==> config.mk <==
export PLATFORM = ihp-sg13g2
export DESIGN_NAME = blur_window_ctrl
export DESIGN_NICKNAME = d
export VERILOG_FILES = /design/src/rtl/blur_window_ctrl.sv
export SDC_FILE = /design/constraint.sdc
export NUM_CORES = 1
export LEC_CHECK = 0
export BUFFER_PORTS_ARGS = -buffer_cell sg13g2_buf_1
export CORE_ASPECT_RATIO = 0.5
export CORE_UTILIZATION = 39
export CTS_CLUSTER_DIAMETER = 40
export CTS_CLUSTER_SIZE = 5
export DETAILED_ROUTE_END_ITERATION = 8
export PLACE_DENSITY = 0.69
export RECOVER_POWER = 100
export SLEW_MARGIN = 20
export SYNTH_ARGS = -nofsm -noshare
export SYNTH_HDL_FRONTEND = slang
export SYNTH_SLANG_ARGS = --single-unit
==> constraint.sdc <==
create_clock -name clk -period 1.8 [get_ports clk]
set_input_delay 0.09 -clock clk [delete_from_list [all_inputs] [get_ports clk]]
set_output_delay 0.09 -clock clk [all_outputs]
set_load 0.02 [all_outputs]
==> src/rtl/blur_window_ctrl.sv <==
// Sequencer for the 4x4 box-blur datapath: qualifies video beats, drives the shift enable,
// tracks pixel coordinates and flags malformed frames, one cycle ahead of the output mux.
module blur_window_ctrl #(
    parameter int IMAGE_W = 640,
    parameter int IMAGE_H = 480,
    parameter int TAPS    = 4
) (
    input  logic        clk,
    input  logic        reset_n,
    input  logic        sop,
    input  logic        eop,
    input  logic        in_valid,
    input  logic        packet_video,
    input  logic        blur_enable,
    output logic        shift_en,
    output logic        out_valid,
    output logic        use_blur,
    output logic [10:0] x_out,
    output logic [9:0]  y_out,
    output logic        frame_done,
    output logic        err_short,
    output logic        err_long
);

    typedef enum logic [1:0] {IDLE, ACTIVE, DISCARD} state_t;

    localparam logic [10:0] XMAX = 11'(IMAGE_W - 1);
    localparam logic [9:0]  YMAX = 10'(IMAGE_H - 1);
    localparam logic [10:0] XTAP = 11'(TAPS - 1);
    localparam logic [9:0]  YTAP = 10'(TAPS - 1);

    state_t      state_q, state_d;
    logic [10:0] x_q, x_d, x_out_q, x_out_d, cur_x;
    logic [9:0]  y_q, y_d, y_out_q, y_out_d, cur_y;
    logic        blur_en_q, blur_en_d, long_seen_q, long_seen_d;
    logic        out_valid_q, out_valid_d, use_blur_q, use_blur_d;
    logic        frame_done_q, frame_done_d, err_short_q, err_short_d, err_long_q, err_long_d;
    logic        beat, accept, restart, cur_blur, last_pix;

    always_comb begin
        beat     = in_valid & packet_video;
        accept   = beat & ((state_q == ACTIVE) | sop);
        restart  = accept & sop;
        cur_x    = restart ? 11'd0 : x_q;
        cur_y    = restart ? 10'd0 : y_q;
        cur_blur = restart ? blur_enable : blur_en_q;
        last_pix = (cur_x == XMAX) && (cur_y == YMAX);

        state_d      = state_q;
        x_d          = x_q;
        y_d          = y_q;
        blur_en_d    = blur_en_q;
        long_seen_d  = long_seen_q;
        out_valid_d  = accept;
        x_out_d      = x_out_q;
        y_out_d      = y_out_q;
        use_blur_d   = 1'b0;
        frame_done_d = 1'b0;
        err_short_d  = 1'b0;
        err_long_d   = 1'b0;

        if (accept) begin
            blur_en_d   = cur_blur;
            x_out_d     = cur_x;
            y_out_d     = cur_y;
            use_blur_d  = cur_blur & (cur_x >= XTAP) & (cur_y >= YTAP);
            err_short_d = sop & (state_q == ACTIVE);
            if (last_pix) begin
                x_d = '0;
                y_d = '0;
                if (eop) begin
                    frame_done_d = 1'b1;
                    state_d      = IDLE;
                end else begin
                    long_seen_d = 1'b0;
                    state_d     = DISCARD;
                end
            end else if (eop) begin
                err_short_d = 1'b1;
                x_d         = '0;
                y_d         = '0;
                state_d     = IDLE;
            end else begin
                state_d = ACTIVE;
                if (cur_x == XMAX) begin
                    x_d = '0;
                    y_d = cur_y + 10'd1;
                end else begin
                    x_d = cur_x + 11'd1;
                    y_d = cur_y;
                end
            end
        end else if (beat && (state_q == DISCARD)) begin
            // Only the first overrun beat of a frame reports err_long.
            if (!long_seen_q) begin
                err_long_d  = 1'b1;
                long_seen_d = 1'b1;
            end
            if (eop) begin
                state_d = IDLE;
            end
        end
    end

    always_ff @(posedge clk or negedge reset_n) begin
        if (!reset_n) begin
            state_q      <= IDLE;
            x_q          <= '0;
            y_q          <= '0;
            blur_en_q    <= 1'b0;
            long_seen_q  <= 1'b0;
            out_valid_q  <= 1'b0;
            use_blur_q   <= 1'b0;
            x_out_q      <= '0;
            y_out_q      <= '0;
            frame_done_q <= 1'b0;
            err_short_q  <= 1'b0;
            err_long_q   <= 1'b0;
        end else begin
            state_q      <= state_d;
            x_q          <= x_d;
            y_q          <= y_d;
            blur_en_q    <= blur_en_d;
            long_seen_q  <= long_seen_d;
            out_valid_q  <= out_valid_d;
            use_blur_q   <= use_blur_d;
            x_out_q      <= x_out_d;
            y_out_q      <= y_out_d;
            frame_done_q <= frame_done_d;
            err_short_q  <= err_short_d;
            err_long_q   <= err_long_d;
        end
    end

    // State resets to IDLE where sop alone would accept, so gate with reset explicitly.
    assign shift_en   = reset_n & accept;
    assign out_valid  = out_valid_q;
    assign use_blur   = use_blur_q;
    assign x_out      = x_out_q;
    assign y_out      = y_out_q;
    assign frame_done = frame_done_q;
    assign err_short  = err_short_q;
    assign err_long   = err_long_q;

endmodule
==> results of run 1 <==
[worst register-to-register path, stage by stage, from the launching register on]
cell	delay (ns)
dfrbpq_1	0.25
nand4_1	0.27
nor4_1	0.36
nand4_1	0.17
buf_1	0.16
nor3_1	0.11
or2_1	0.09
[worst min-delay path by stage]
| stage | startpoint | slack [ns] | to |
|---|---|---|---|
| global placement | long_seen_q$_DFFE_PN0P_ | 0.24 | err_long$_DFF_PN0_ |
| finish | blur_enable | 0.11 | blur_en_q$_DFFE_PN0P_ |
| CTS | blur_enable | 0.10 | blur_en_q$_DFFE_PN0P_ |
| floorplan | reset_n | 0.19 | blur_en_q$_DFFE_PN0P_ |
| detailed placement | long_seen_q$_DFFE_PN0P_ | 0.25 | err_long$_DFF_PN0_ |
| global route | blur_enable | 0.1 | blur_en_q$_DFFE_PN0P_ |
[logic make-up (layout without fill, tap and decap cells)]
family / after synthesis / count (layout) / synth area share (%)
buffers and inverters: 29 / 89 / 4.22
muxes: 3 / 3 / 1.14
DFF: 51 / 51 / 52.4
and+or+nand+nor: 157 / 157 / 29.0
AOI/OAI and AO/OA: 67 / 67 / 13.3
[power breakdown]
group	internal (mW)	switching, mW
sequential	1.68	0.0755
combinational	0.110	0.180
clock	0.376	0.278
total	2.16	0.534
[metrics by stage]
stage	hold WS [ns]	setup WS, ns	util [%]	power, mW	area (sq um)
after floorplan	0.187	0.629	-	1.94	4770
after global placement	0.244	0.454	43.2	2.04	5100
after detailed placement	0.253	0.424	43.2	2.06	5100
after CTS	0.101	0.413	45.2	2.71	5340
after global routing	0.0988	0.197	45.0	2.80	5310
final	0.109	0.275	45.0	2.70	5310
[registers in the layout, summed over array words and instances, names as in the netlist, 2 cells and up]
signal	flops
state_q	2
x_out	11
x_q	11
y_out	10
y_q	10
[per-layer routing]
layer	vias to the layer above	share of wire [%]	GRT usage [%]
Metal5	-	0.43	0
Metal3	89	45	9.63
Metal2	1102	51	15.8
Metal1	1232	-	-
Metal4	6	3.9	0
[cells in the mapped netlist (all sizes together) (10+ instances only)]
master	number
nand3	15
nand4	13
a21oi	31
o21ai	26
nor3	12
nor4	10
inv	11
nand2	67
buf	18
nor2	14
dfrbpq	51
[final cells by class]
type | instances | area, sq um
Timing Repair Buffer | 64 | 464
Fill cell | 715 | 6480
Clock buffer | 9 | 212
Inverter | 11 | 59.9
Multi-Input combinational cell | 227 | 2050
Clock inverter | 5 | 27.2
Sequential cell | 51 | 2500
==> results.toml, run 1 <==
[setup_path]
critPathArrivalTime_ns = 1.59
critPathLaunch = "y_q[0]$_DFFE_PN0P_"
cpLargestDelayFamily = "simple AND/OR/NAND/NOR gates"
cpMaxStageDelayCell = "nor4_1"
critical_path_class = "reg2reg"
start_kind = "flop"
timing.rr.start = "y_q[0]$_DFFE_PN0P_"
timing.rr.end = "state_q[1]$_DFFE_PN0P_"
rr_worst_depth = 6
slowest_delay_ns = 0.36
crit_chain = "nand4_1 -> nor4_1 -> nand4_1 -> buf_1 -> nor3_1 -> or2_1"
critPathBufInv = 1
path_common_cell = "nand4_1"
cp.depth = 6
crit_fanout = 7
cp-end-kind = "flop"
worstPathRequired_ns = 1.86
crit_end = "state_q[1]$_DFFE_PN0P_"
r2r_slack_ns = 0.28

[timing]
relSlewSlack_pct = 86.3
finalHoldViolCount = 0
fin_crit_sh_pct = 84.7
grt_setup_unrepaired = "no"
fin_tns_setup_ns = 0
skew_ns = 0.00388
drv_fanout = 0
post-route-min-period_ns = 1.52
max_freq_mhz = 656
setup_violations = 0
worst_pin_slew_ns = 0.343
maxSlewViolCount = 0

[drt]
drt-metal2-wl_mm = 4.82
drtPass1Iterations = 4
wl_mm = 9.50
wl_metal3_mm = 4.26
vias = 2429
route.detailed.drc = 0
wl_per_cell_um = 25.9
final_antenna_net_count = 0
wl_metal4_um = 374
viasPerCell = 6.62
drtIter0Drc = 228

[grt]
grt_max_degree = 9
antenna_found_initial = 0
grt_pass1_vias = 2366
grt_overflow = 0
grt.total_usage_pct = 6.17
grt_pass1_wl_mm = 15.4

[clock_network]
cts_tree = "done"
ctsHoldBuffers = 0
clock_path_buffers = 2
clock-sinks = 51
clk_latency_ns = 0.17
cts_setup_buffers = 0
clk_pin_slew_worst_paths_ns = 0.03
postCtsResizedCells = 0
cts_htree_levels = 3
cts-root-buf = "buf_8"
numCtsBuffers = 9

[floorplanning]
tapCellCount = 0
dieWidth_um = 191
core_area_sq_um = 11800
start_util_pct = 40.5
fp.dieH_um = 113
die-area_sq_um = 21700
fp-row-count = 20
num_io_pins = 34

[placed_design]
numPortBuffers = 33
place.gp.congestion = 0.463
hpwl_mm = 7.24
dp.cells = 353

[synth]
yosysWarnings = 1
ys_seq_elements = 51
yosysUniqueCellTypes = 28
synthFlopType = "dfrbpq_1"
netlist_area_sq_um = 4770
avgSynthCellArea_sq_um = 15.5
synth_top_area_cell = "dfrbpq_1"
synth.area.top_cells = "dfrbpq_1 52%, nand2_1 10%, a21oi_1 5.9%"
synth_top_area_share_pct = 52.4
synth_cells = 307
syn-num-nets = 314
ys_seq_area_share_pct = 52.4

[power_and_ir_drop]
ir_drop_uv = 6390
p_per_area_nw_per_um2 = 508
leakage_nw = 425

[min_path]
hold_depth = 2
hold_class = "in2reg"

[outcome]
status = "complete, no violations"

[cells_and_area]
layout_common_cells = "67 x nand2_1, 64 x buf_1, 51 x dfrbpq_1, 31 x a21oi_1, 26 x o21ai_1"
drive_gt1_share_pct = 2.45
final_cells = 367
area_growth_syn_to_layout_pct = 11.3
nets = 371
diodes = 0
final_common_cell = "nand2_1"

[job]
maxCapViolCount = 0
(Power assumes the default switching activity.)
==> inputs of run 2 (changes only) <==
==> constraint.sdc (replaced) <==
create_clock -name clk -period 1.5 [get_ports clk]
set_input_delay 0.075 -clock clk [delete_from_list [all_inputs] [get_ports clk]]
set_output_delay 0.075 -clock clk [all_outputs]
set_load 0.02 [all_outputs]
==> results.toml, run 2 (same netlist as run 1, synthesis figures left out) <==
[outcome]
status = "complete, no violations"

[setup_path]
worstPathRequired_ns = 1.53
slowest_delay_ns = 0.24
crit_fanout = 7
critPathBufInv = 1
cpLargestDelayFamily = "simple AND/OR/NAND/NOR gates"
cpMaxStageDelayCell = "dfrbpq_1"
critical_path_class = "reg2reg"
start_kind = "flop"
crit_chain = "nand4_1 -> buf_1 -> or2_1 -> nor2_1 -> a21oi_1 -> nor4_1"
cp-end-kind = "flop"
critPathArrivalTime_ns = 1.37

[timing]
maxSlewViolCount = 0
worst_pin_slew_ns = 0.284
max_freq_mhz = 745
fin_crit_sh_pct = 89.4
skew_ns = 0.00295
setup_violations = 0
relSlewSlack_pct = 88.7
finalHoldViolCount = 0
grt_setup_unrepaired = "no"
drv_fanout = 0
post-route-min-period_ns = 1.34
fin_tns_setup_ns = 0

[drt]
drtPass1Iterations = 4
drt-metal2-wl_mm = 4.40
wl_mm = 9.26
vias = 2442
final_antenna_net_count = 0
wl_metal4_um = 452
viasPerCell = 6.55
wl_per_cell_um = 24.8
route.detailed.drc = 0
wl_metal3_mm = 4.37
drtIter0Drc = 162

[grt]
antenna_found_initial = 0
grt_max_degree = 9
grt.total_usage_pct = 6.17
grt_overflow = 0
grt_pass1_vias = 2508
grt_pass1_wl_mm = 15.6

[floorplanning]
num_io_pins = 34
tapCellCount = 0
dieWidth_um = 191
die-area_sq_um = 21700
core_area_sq_um = 11800
fp-row-count = 20
start_util_pct = 40.5
fp.dieH_um = 113

[cells_and_area]
nets = 377
final_common_cell = "buf_1"
area_growth_syn_to_layout_pct = 12.7
final_cells = 373
drive_gt1_share_pct = 3.22
layout_common_cells = "69 x buf_1, 67 x nand2_1, 51 x dfrbpq_1, 31 x a21oi_1, 26 x o21ai_1"
diodes = 0

[min_path]
hold_class = "in2reg"

[clock_network]
cts_setup_buffers = 0
clk_latency_ns = 0.17
cts_htree_levels = 3
clock_path_buffers = 2
cts-root-buf = "buf_8"
numCtsBuffers = 9
cts_tree = "done"
postCtsResizedCells = 0
ctsHoldBuffers = 0
clock-sinks = 51
clk_pin_slew_worst_paths_ns = 0.03

[placed_design]
place.gp.congestion = 0.473
hpwl_mm = 7.16
numPortBuffers = 33
dp.cells = 359

[power_and_ir_drop]
p_per_area_nw_per_um2 = 605
leakage_nw = 419
ir_drop_uv = 9000

[job]
maxCapViolCount = 0
run 2: cell types whose count changed in the layout (fill, tap and decap cells not counted), sizes merged:
cell,before,now
buf,73,79
run 2: layout make-up:
| cell class | count | area (sq um) |
|---|---|---|
| fillers | 723 | 6420 |
| flip-flops and latches | 51 | 2500 |
| multi-input cells | 227 | 2060 |
| repair buffers | 70 | 515 |
| clock buffers | 9 | 212 |
| inverters | 11 | 59.9 |
| clock inverters | 5 | 27.2 |
run 2: worst paths after layout:
kind | startpoint | endpoint | slack [ns] | cells after the start
max in group asynchronous | reset_n | x_q[0]$_DFFE_PN0P_ | 0.78 | 3
hold reg to reg | long_seen_q$_DFFE_PN0P_ | err_long$_DFF_PN0_ | 0.25 | 1
setup / recovery | x_q[1]$_DFFE_PN0P_ | y_q[2]$_DFFE_PN0P_ | 0.16 | 6
min in group asynchronous | reset_n | y_out[7]$_DFFE_PN0P_ | 0.21 | 1
hold / removal | blur_enable | blur_en_q$_DFFE_PN0P_ | 0.09 | 2
setup reg to reg | x_q[1]$_DFFE_PN0P_ | y_q[2]$_DFFE_PN0P_ | 0.16 | 6
run 2: through the flow:
step	utilization, %	worst slack (ns)	total power, mW	hold WS, ns	cell area, sq um
detailed placement	43.7	0.189	2.49	0.246	5160
CTS	45.8	0.181	3.27	0.0934	5400
global placement	43.7	0.245	2.47	0.247	5160
global route	45.6	0.0230	3.38	0.0858	5380
finish	45.6	0.159	3.25	0.0945	5380
floorplan	-	0.329	2.33	0.172	4770
run 2: layer usage:
metal	vias up	track usage (%)	share of wire [%]
Metal1	1239	-	-
Metal2	1112	15.2	48
Metal3	88	10.1	47
Metal4	3	0	4.9
Metal5	-	0	0.33
run 2: report_power, final:
part | internal [mW] | switching, mW
sequential | 2.01 | 0.0632
clock | 0.452 | 0.338
combinational | 0.143 | 0.246
run 2: worst register-to-register path: cells and delay by family, from the launching register on:
kind / cells / stage delay [ns]
DFF: 1 / 0.24
AOI/OAI and AO/OA: 1 / 0.12
and+or+nand+nor: 4 / 0.68
buffers and inverters: 1 / 0.15
